File: src/rtl/stall_req_gen_pkg.sv
// -----------------------------------------------------------------------------
// stall_req_gen_pkg
// Shared definitions for the ID/EX stall request generator:
//   - REG_ADDR_W : architectural register index width
//   - state_e    : FSM encodings (IDLE / LOAD / MULTI)
//   - cause_e    : stall cause codes reported on cause_o
// -----------------------------------------------------------------------------
package stall_req_gen_pkg;

  localparam int REG_ADDR_W = 5;

  typedef enum logic [1:0] {
    ST_IDLE  = 2'd0,
    ST_LOAD  = 2'd1,
    ST_MULTI = 2'd2
  } state_e;

  typedef enum logic [1:0] {
    CAUSE_NONE  = 2'b00,
    CAUSE_LOAD  = 2'b01,
    CAUSE_MULTI = 2'b10
  } cause_e;

endpackage

File: src/rtl/stall_req_gen_hazard_cmp.sv
// -----------------------------------------------------------------------------
// stall_req_gen_hazard_cmp  (the hazard_cmp comparator)
// Purely combinational load-use detector. Kept separate so that forwarding
// logic can reuse the same register-match comparison.
// Ports:
//   ex_mem_read_i  : EX instruction is a load
//   ex_rd_addr_i   : EX destination register
//   id_rs1_read_i  : ID instruction reads rs1
//   id_rs1_addr_i  : rs1 index
//   id_rs2_read_i  : ID instruction reads rs2
//   id_rs2_addr_i  : rs2 index
//   load_hit_o     : ID needs the value the EX load has not produced yet
// -----------------------------------------------------------------------------
module stall_req_gen_hazard_cmp
  import stall_req_gen_pkg::*;
(
  input  logic                  ex_mem_read_i,
  input  logic [REG_ADDR_W-1:0] ex_rd_addr_i,
  input  logic                  id_rs1_read_i,
  input  logic [REG_ADDR_W-1:0] id_rs1_addr_i,
  input  logic                  id_rs2_read_i,
  input  logic [REG_ADDR_W-1:0] id_rs2_addr_i,
  output logic                  load_hit_o
);

  logic rd_nonzero;
  logic rs1_match;
  logic rs2_match;

  // x0 is hard-wired to zero, so a load targeting it never creates a hazard.
  assign rd_nonzero = (ex_rd_addr_i != '0);
  assign rs1_match  = id_rs1_read_i && (id_rs1_addr_i == ex_rd_addr_i);
  assign rs2_match  = id_rs2_read_i && (id_rs2_addr_i == ex_rd_addr_i);
  assign load_hit_o = ex_mem_read_i && rd_nonzero && (rs1_match || rs2_match);

endmodule

File: src/rtl/stall_req_gen.sv
// -----------------------------------------------------------------------------
// stall_req_gen
// Requesting end of the ID/EX stall interface. Detects load-use hazards and
// multi-cycle EX operations, holds stallreq for a counted number of cycles and
// then guarantees exactly one release cycle, so the hazard that stays frozen
// in EX during the stall cannot re-trigger forever.
//
// Parameters:
//   LOAD_STALL_CYCLES : stall cycles per load-use hazard (>=1)
//   MULTI_CYCLES      : stall cycles per multi-cycle op unless done early (>=1)
//   CNT_W             : counter width, holds max(LOAD_STALL_CYCLES,MULTI_CYCLES)-1
//
// Ports:
//   clk, rst              : clock, synchronous active-high reset
//   flush_i               : pipeline flush, aborts any stall
//   ex_mem_read_i         : EX instruction is a load
//   ex_rd_addr_i          : EX destination register
//   id_rs1_read_i/addr_i  : ID rs1 usage
//   id_rs2_read_i/addr_i  : ID rs2 usage
//   ex_multi_start_i      : EX instruction is a multi-cycle op
//   ex_multi_done_i       : multi-cycle result ready (early termination)
//   stallreq_id_ex_o      : stall request
//   busy_o                : FSM not IDLE
//   cause_o               : 00 none, 01 load-use, 10 multi-cycle
//   perf_stall_cycles_o   : stalled-cycle counter
//
// Configuration macro STALL_PERF_EN:
//   defined   -> perf_stall_cycles_o counts cycles with stallreq high (wraps,
//                cleared only by rst)
//   undefined -> no counter, perf_stall_cycles_o tied to 0
// -----------------------------------------------------------------------------
module stall_req_gen
  import stall_req_gen_pkg::*;
#(
  parameter int LOAD_STALL_CYCLES = 1,
  parameter int MULTI_CYCLES      = 32,
  parameter int CNT_W             = 6
) (
  input  logic                  clk,
  input  logic                  rst,
  input  logic                  flush_i,
  input  logic                  ex_mem_read_i,
  input  logic [REG_ADDR_W-1:0] ex_rd_addr_i,
  input  logic                  id_rs1_read_i,
  input  logic [REG_ADDR_W-1:0] id_rs1_addr_i,
  input  logic                  id_rs2_read_i,
  input  logic [REG_ADDR_W-1:0] id_rs2_addr_i,
  input  logic                  ex_multi_start_i,
  input  logic                  ex_multi_done_i,
  output logic                  stallreq_id_ex_o,
  output logic                  busy_o,
  output logic [1:0]            cause_o,
  output logic [31:0]           perf_stall_cycles_o
);

  // The IDLE trigger cycle is already one stall cycle, so the counter is
  // loaded with N-1 remaining cycles.
  localparam logic [CNT_W-1:0] LOAD_CNT_INIT  = CNT_W'(LOAD_STALL_CYCLES - 1);
  localparam logic [CNT_W-1:0] MULTI_CNT_INIT = CNT_W'(MULTI_CYCLES - 1);

  state_e           state_q, state_d;
  logic [CNT_W-1:0] cnt_q, cnt_d;
  logic             load_hit;
  logic             stallreq_c;
  cause_e           cause_c;
  logic             release_c;

  stall_req_gen_hazard_cmp u_hazard_cmp (
    .ex_mem_read_i (ex_mem_read_i),
    .ex_rd_addr_i  (ex_rd_addr_i),
    .id_rs1_read_i (id_rs1_read_i),
    .id_rs1_addr_i (id_rs1_addr_i),
    .id_rs2_read_i (id_rs2_read_i),
    .id_rs2_addr_i (id_rs2_addr_i),
    .load_hit_o    (load_hit)
  );

  always_ff @(posedge clk) begin
    if (rst) begin
      state_q <= ST_IDLE;
      cnt_q   <= '0;
    end else begin
      state_q <= state_d;
      cnt_q   <= cnt_d;
    end
  end

  // A stalling state releases when its count is exhausted, or (MULTI only)
  // when the unit reports its result early.
  assign release_c = (cnt_q == '0) ||
                     ((state_q == ST_MULTI) && ex_multi_done_i);

  always_comb begin
    state_d    = state_q;
    cnt_d      = cnt_q;
    stallreq_c = 1'b0;
    cause_c    = CAUSE_NONE;

    if (flush_i) begin
      // Flush kills the hazarding instruction; nothing left to wait for.
      state_d = ST_IDLE;
      cnt_d   = '0;
    end else begin
      case (state_q)
        ST_IDLE: begin
          if (load_hit) begin
            stallreq_c = 1'b1;
            cause_c    = CAUSE_LOAD;
            state_d    = ST_LOAD;
            cnt_d      = LOAD_CNT_INIT;
          end else if (ex_multi_start_i) begin
            stallreq_c = 1'b1;
            cause_c    = CAUSE_MULTI;
            state_d    = ST_MULTI;
            cnt_d      = MULTI_CNT_INIT;
          end
        end

        ST_LOAD, ST_MULTI: begin
          if (release_c) begin
            // Release cycle: the frozen hazard is still visible in EX, so no
            // trigger is evaluated here.
            state_d = ST_IDLE;
            cnt_d   = '0;
          end else begin
            stallreq_c = 1'b1;
            cause_c    = (state_q == ST_LOAD) ? CAUSE_LOAD : CAUSE_MULTI;
            cnt_d      = cnt_q - CNT_W'(1);
          end
        end

        default: begin
          state_d = ST_IDLE;
          cnt_d   = '0;
        end
      endcase
    end
  end

  // Outputs are forced low for as long as reset is asserted.
  assign stallreq_id_ex_o = !rst && stallreq_c;
  assign cause_o          = rst ? 2'b00 : cause_c;
  assign busy_o           = !rst && (state_q != ST_IDLE);

`ifdef STALL_PERF_EN
  logic [31:0] perf_q;

  always_ff @(posedge clk) begin
    if (rst) begin
      perf_q <= '0;
    end else if (stallreq_id_ex_o) begin
      perf_q <= perf_q + 32'd1;
    end
  end

  assign perf_stall_cycles_o = perf_q;
`else
  assign perf_stall_cycles_o = 32'd0;
`endif

endmodule
File: config.mk
export PLATFORM = asap7
export DESIGN_NAME = stall_req_gen
export DESIGN_NICKNAME = d
export VERILOG_FILES = /design/src/rtl/stall_req_gen_pkg.sv /design/src/rtl/stall_req_gen_hazard_cmp.sv /design/src/rtl/stall_req_gen.sv
export SDC_FILE = /design/constraint.sdc
export NUM_CORES = 1
export LEC_CHECK = 0
export BUFFER_PORTS_ARGS = -buffer_cell BUFx2_ASAP7_75t_R
export CAP_MARGIN = 20
export CORE_AREA = 1 1 6.2 6.4
export CORNER = BC
export CTS_CLUSTER_DIAMETER = 8
export DETAILED_ROUTE_END_ITERATION = 6
export DIE_AREA = 0 0 7.2 7.4
export HOLD_SLACK_MARGIN = 15.0
export PLACE_DENSITY = 0.9
export SETUP_SLACK_MARGIN = 5.0
export SKIP_CTS_REPAIR_TIMING = 1
export SLEW_MARGIN = 20
export SYNTH_ARGS = -nofsm -noshare
export SYNTH_HDL_FRONTEND = slang
export SYNTH_SLANG_ARGS = --single-unit
File: constraint.sdc
# times in ps, capacitances in fF
create_clock -name clk -period 520 [get_ports clk]
set_input_delay 104 -clock clk [delete_from_list [all_inputs] [get_ports clk]]
set_output_delay 104 -clock clk [all_outputs]
set_load 1 [all_outputs]
After elaboration in Yosys (flattened, before gate mapping)
Index checks and enable logic that the tools add are counted.

storage, ports and cells
  bits in registers = 8
  output and inout port bits = 36
  logic and storage cells = 46

operators by class
  reductions and logical operators = 17
  add/sub/neg operators = 1
  equality and inequality tests = 6
  muxes and demuxes = 20

operators with widths
  operator                                              number
  two-way mux 2 bit                                     9
  two-way mux 6 bit                                     3
  case mux 6 bit (2 select lines)                       1
  equality test 5 bit                                   2
  case mux 2 bit (2 select lines)                       2
  logical AND 1 bit                                     7
  zero test 6 bit                                       1
  subtractor 6 x 1 -> 6 bit (second input constant)     1
  nonzero test 5 bit                                    1
  two-way mux 1 bit                                     4
  OR reduction 2 bit                                    2
  inequality test 3 bit (second input constant)         1
  equality test 2 x 1 -> 1 bit (second input constant)  1
  equality test 2 bit (second input constant)           1
  zero test 2 bit                                       1
  logical OR 1 bit                                      2
  inequality test 2 bit (second input constant)         1
  case mux 1 bit (2 select lines)                       1
  AND reduction 2 bit                                   1
  nonzero test 2 bit                                    1
  zero test 1 bit                                       1

Longest topological paths before layout
Gate-level depths: netlist of the first run.

  depth in word-level cells = 8
  mapped depth = 7
  mapped depth without buffers = 6

Modules after synthesis
A second synthesis of the first run with hierarchy kept.

unflattened totals
  cell total of the unflattened synthesis = 110
  area total of the unflattened synthesis = 12.655 um^2

modules (own cells, without submodules)
  module                    area each (um^2)  cells an instance  times used
  stall_req_gen             10.439            94                 1
  stall_req_gen_hazard_cmp  2.216             16                 1

Least setup slack after synthesis of the first run
No wires, ideal clock.

  path type = input-to-output
  start = input port ex_rd_addr_i[4]
  end = output port cause_o[1]
  cell stages on the path = 7
  path slack = 180.9 ps
  arrival time = 235.1 ps
  path buffers = 1
  cells stage by stage = XNOR2x2 > AND4x1 > AO32x1 > AO21x1 > BUFx6f > OAI22x1 > OA211x2

on the way
  cells in the longest elaborated chain, start to end = 8

RTL lines
  element                                 line                                                            text
  from (decl)                             stall_req_gen.sv:43                                             input logic [REG_ADDR_W-1:0] ex_rd_addr_i,
  equality test 5 bit (on tied branches)  stall_req_gen_hazard_cmp.sv:32, stall_req_gen_hazard_cmp.sv:33
  logical AND 1 bit (on tied branches)    stall_req_gen_hazard_cmp.sv:32, stall_req_gen_hazard_cmp.sv:33
  logical OR 1 bit                        stall_req_gen_hazard_cmp.sv:34                                  assign load_hit_o = ex_mem_read_i && rd_nonzero && (rs1_match || rs2_match);
  logical AND 1 bit *                     stall_req_gen_hazard_cmp.sv:34
  two-way mux 2 bit *                     stall_req_gen.sv:106                                            if (load_hit) begin
  case mux 2 bit (2 select lines) *       stall_req_gen.sv:104                                            case (state_q)
  two-way mux 2 bit *                     stall_req_gen.sv:99                                             if (flush_i) begin
  two-way mux 2 bit *                     stall_req_gen.sv:142                                            assign cause_o = rst ? 2'b00 : cause_c;
  to (decl)                               stall_req_gen.sv:52                                             output logic [1:0] cause_o,

Mark *: on every way between the ends. The rest lies on a longest branch, timed or not.

Worst setup path after layout of the first run
Same ends and word-level chain as after synthesis.

==> run_results.csv, run 1 <==
group,metric,value,unit
run_status,outcome,"completed",
synth,yosysTopAreaCellShare,0.195,
routing,drc,0,
clocking,clk_pin_slew,12,ps
global_routing,grt-ovfl-total,0,
layout,final_util,0.537,
layout,drive_above_1_share,0.429,
placement,placed_cells,168,
die,io_pins,59,
placement,pre_cts_slack,129,ps
sta,drv_slew,0,
sta,fin_skew,1.80,ps
clocking,cts_inserted_buffers,3,
worst_setup_path,reg2reg_from,"state_q[0]",
synth,ys.warnings.count,1,
placement,gp_congestion,0.516,
routing,viasPerCell,5.39,
layout,nets,158,
sta,hold_viol_final,0,
synth,synth_area_leader_cell,"BUFx2",
sta,setup_tns,0,ps
clocking,clock-sinks,8,
placement,hpwl,204,µm
die,die_h,7.40,µm
die,start_util,0.470,
sta,worst_slack,126,ps
clocking,cts_tree,"built",
min_path,worstHoldStart,"cnt_q[5]",
flow_run,maxCapViolCount,0,
worst_setup_path,worstPathArrival,290,ps
layout,multi_input_area,7.00,µm²
synth,synthTopCellsByCount,"BUFx2 (33), XNOR2x2 (10), DFFHQNx1 (8)",
synth,synth.most_common_cell,"BUFx2",
sta,period_needed,394,ps
clocking,cts_buffer_depth,2,
synth,syn_area,12.4,µm²
die,floorplan.rows,19,
layout,final_cell_area,14.1,µm²
routing,vias,922,
global_routing,grtUsageTotal,0.0564,
die,dieArea,53.3,µm²
synth,synthFlopType,"DFFHQNx1",
die,die_width,7.20,µm
sta,post-route-period-util,0.757,
sta,max_freq,2.54,GHz
global_routing,grt_pass1_vias,921,
worst_setup_path,critPathKind,"primary input to output pin",
routing,wl,237,µm
synth,synthArstFlopShare,0,
power_and_ir_drop,powerDensity,4600,mW/mm²
sta,relSlewSlack,0.758,
synth,synth_area_leaders,"BUFx2 (19%), DFFHQNx1 (19%), XNOR2x2 (13%)",
synth,yosysSeqAreaShare,0.189,
clocking,clock_latency,28,ps
layout,antennaDiodeCount,0,
sta,hold_ws,43.7,ps
min_path,hold_class,"flip-flop to flip-flop",
worst_setup_path,crit_start,"ex_rd_addr_i[4]",
layout,seqCellArea,2.33,µm²
routing,drt_first_pass_iters,2,
worst_setup_path,cp.required,416,ps
sta,setup_viol,0,
sta,tightestPinTransition,77.6,ps
die,core,26.3,µm²
routing,drt-wirelength-per-cell,1.39,µm
synth,synth-seq-cells,8,
power_and_ir_drop,power_leakage,7.85,nW
routing,drt_iter0_drc,20,
clocking,cts_root_buffer,"BUFx2",
synth,syn_area_per_cell,0.113,µm²
worst_setup_path,crit_path_end_kind,"output pin",
layout,num-fill-cells,142,
clocking,h-tree-depth,1,
placement,postPlaceCellArea,13.9,µm²
global_routing,grt_pass1_wl,376,µm
layout,fin_cells,171,
routing,drtAntennaViolNets,0,
placement,portBuffers,26,
synth,ys_types,25,
worst_setup_path,crit_fanout,9,
global_routing,grt_start_max_net_pins,12,
sta,rsz0062_at_grt,"false",
layout,syn2layout_area_growth,14.3,%
synth,syn_inst,109,
power_and_ir_drop,irDropWorstVdd,1960,µV
power_and_ir_drop,power,0.0649,mW
worst_setup_path,worstSetupStartpointType,"primary input",
-- routing by layer --
metal  track usage  up-vias  wire, µm
M1               -      356         -
M2          0.0972      449        72
M3          0.0969       82        98
M4          0.0559       35        40
M5          0.0335        0        25
M6               0        0         0
M7               0        -         0
-- where the power goes --
| group | total (mW) | internal (mW) | switching (mW) |
|---|---|---|---|
| clock | 0.0155 | 0.00772 | 0.00777 |
| combinational | 0.0235 | 0.0124 | 0.0111 |
| sequential | 0.0259 | 0.0244 | 0.00148 |
-- final timing paths --
path	endpoint	slack, ps	cells past startpoint
setup / recovery	cause_o[1]	126	8
hold reg to reg	cnt_q[5]	44	2
hold / removal	cnt_q[5]	44	2
setup reg to reg	cnt_q[1]	327	6
-- registers in the layout (all words and copies together), names as in the netlist --
signal	cells
state_q	2
cnt_q	6
-- cell usage in the layout (no fill, tap or decap), drive strengths merged --
cell type	synthesis	final
INV	4	4
AND4	3	3
AOI21	7	7
AO32	1	1
XNOR2	10	10
AND2	4	4
AND3	7	7
OAI22	2	2
NAND2	2	2
BUF	36	29
OAI21	1	1
OA31	3	3
OA21	4	4
TIELO	1	32
AO21	7	7
DFFHQN	8	8
OR3	1	1
OR2	1	1
OA211	3	3
OR4	1	1
NOR2	3	3
-- worst max-delay path: stages --
cell	delay [ps]
BUFx2	14
XNOR2x2	21
AND4x1	22
AO32x1	21
AO21x1	43
OAI22x1	16
OA211x2	31
BUFx2	15
-- cell type report --
type,count,share of cell area
Multi-Input combinational cell,60,0.495
Sequential cell,8,0.165
Timing Repair Buffer,26,0.134
Tie cell,32,0.0991
Tap cell,38,0.0784
Clock buffer,3,0.0155
Inverter,4,0.0124
-- cell families after synthesis --
logic type,synth area share
other,0.00354
buffers and inverters,0.242
AND/OR/NAND/NOR,0.164
XOR/XNOR,0.130
flip-flops,0.189
AO/OA/AOI/OAI,0.272
Power figures use the tool's default switching activity.
==> run 2: changes to the inputs <==
CORE_AREA = 1 1 6.7 6.9   (was 1 1 6.2 6.4)
DIE_AREA = 0 0 7.7 7.9   (was 0 0 7.2 7.4)
PLACE_DENSITY = 0.81   (was 0.9)
clock period = 350 ps   (was 520 ps; I/O delays follow)
==> run_results.csv, run 2 (synthesis results as in run 1) <==
group,metric,value,unit
sta,drv_slew,0,
sta,hold_viol_final,0,
run_status,outcome,"completed",
sta,setup_viol,0,
sta,relSlewSlack,0.834,
sta,setup_tns,0,ps
min_path,worstHoldStart,"cnt_q[5]",
sta,post-route-period-util,0.823,
routing,drt_iter0_drc,21,
clocking,clock_latency,28,ps
routing,viasPerCell,5.09,
placement,postPlaceCellArea,14.1,µm²
die,io_pins,59,
placement,pre_cts_slack,61.6,ps
routing,drc,0,
power_and_ir_drop,irDropWorstVdd,3060,µV
placement,placed_cells,173,
global_routing,grt-ovfl-total,0,
power_and_ir_drop,powerDensity,6770,mW/mm²
worst_setup_path,cp.required,280,ps
die,die_width,7.70,µm
clocking,h-tree-depth,1,
placement,hpwl,202,µm
clocking,clk_pin_slew,12,ps
clocking,cts_root_buffer,"BUFx2",
die,dieArea,60.8,µm²
die,core,32.1,µm²
worst_setup_path,r2r-end,"cnt_q[2]",
clocking,cts_buffer_depth,2,
clocking,clock-sinks,8,
min_path,hold_class,"flip-flop to flip-flop",
layout,final_util,0.446,
worst_setup_path,crit_fanout,3,
routing,vias,895,
layout,largest_register,"cnt_q",
worst_setup_path,worstPathArrival,218,ps
worst_setup_path,critPathKind,"primary input to output pin",
worst_setup_path,crit_path_end_kind,"output pin",
layout,nets,159,
routing,drt-wirelength-per-cell,1.28,µm
layout,final_cell_mix,"TIELOx1 (32), BUFx2 (29), XNOR2x2 (10)",
global_routing,grt_start_max_net_pins,12,
layout,largest_reg_flops,6,
worst_setup_path,r2r_slack,158,ps
global_routing,grt_pass1_vias,931,
layout,fin_cells,176,
worst_setup_path,reg2reg_depth,6,
routing,drtAntennaViolNets,0,
placement,gp_congestion,0.489,
die,floorplan.rows,21,
min_path,hold_depth,2,
sta,period_needed,288,ps
sta,hold_ws,41.8,ps
layout,final_common_cell,"TIELOx1",
worst_setup_path,reg2reg_from,"state_q[0]",
routing,drt_first_pass_iters,2,
sta,rsz0062_at_grt,"false",
sta,fin_skew,1.32,ps
power_and_ir_drop,power_leakage,7.93,nW
global_routing,grtUsageTotal,0.0460,
global_routing,grt_pass1_wl,363,µm
power_and_ir_drop,power,0.0970,mW
sta,worst_slack,62.0,ps
layout,final_cell_area,14.3,µm²
clocking,cts_tree,"built",
layout,antennaDiodeCount,0,
layout,reg_top3,"cnt_q (6), state_q (2)",
layout,drive_above_1_share,0.433,
die,die_h,7.90,µm
routing,wl,226,µm
min_path,holdPathEnd,"cnt_q[5]",
layout,syn2layout_area_growth,15.9,%
sta,max_freq,3.47,GHz
die,start_util,0.385,
sta,tightestPinTransition,53.2,ps
clocking,cts_inserted_buffers,3,
worst_setup_path,worstSetupStartpointType,"primary input",
placement,portBuffers,26,
flow_run,maxCapViolCount,0,
-- run 2: routing by layer --
metal	routed length [µm]	GRT usage
M2	67	0.0769
M3	92	0.0783
M4	37	0.0410
M5	29	0.0347
M6	0	0
M7	0	0
-- run 2: how the worst max path moves through the flow --
stage               cells past startpoint  slack [ps]    endpoint             from
floorplan                               7          79  cause_o[1]  ex_rd_addr_i[4]
global placement                        8          62  cause_o[1]  ex_rd_addr_i[4]
detailed placement                      8          62  cause_o[1]  ex_rd_addr_i[0]
CTS                                     8          61  cause_o[1]  ex_rd_addr_i[0]
global route                            8          58  cause_o[1]  ex_rd_addr_i[0]
finish                                  8          62  cause_o[1]  ex_rd_addr_i[4]
-- run 2: worst max-delay path: stages --
cell     delay [ps]
BUFx2            14
XNOR2x2          21
AND4x1           21
AO32x1           20
AO21x1           18
OAI22x1          10
OA211x2          29
BUFx2            14
-- run 2: power by group --
| group | internal [mW] | switching, mW | leakage [nW] |
|---|---|---|---|
| combinational | 0.0187 | 0.0162 | 6.49 |
| clock | 0.0115 | 0.0121 | 0.130 |
| sequential | 0.0363 | 0.00219 | 1.31 |
-- run 2: final cells by class --
class	instances	area [µm²]
multi-input combinational	60	7.00
clock buffer	3	0.219
tap	42	1.22
inverter	4	0.175
timing repair buffer	27	1.98
sequential	8	2.33
fill	187	17.8
tie	32	1.40
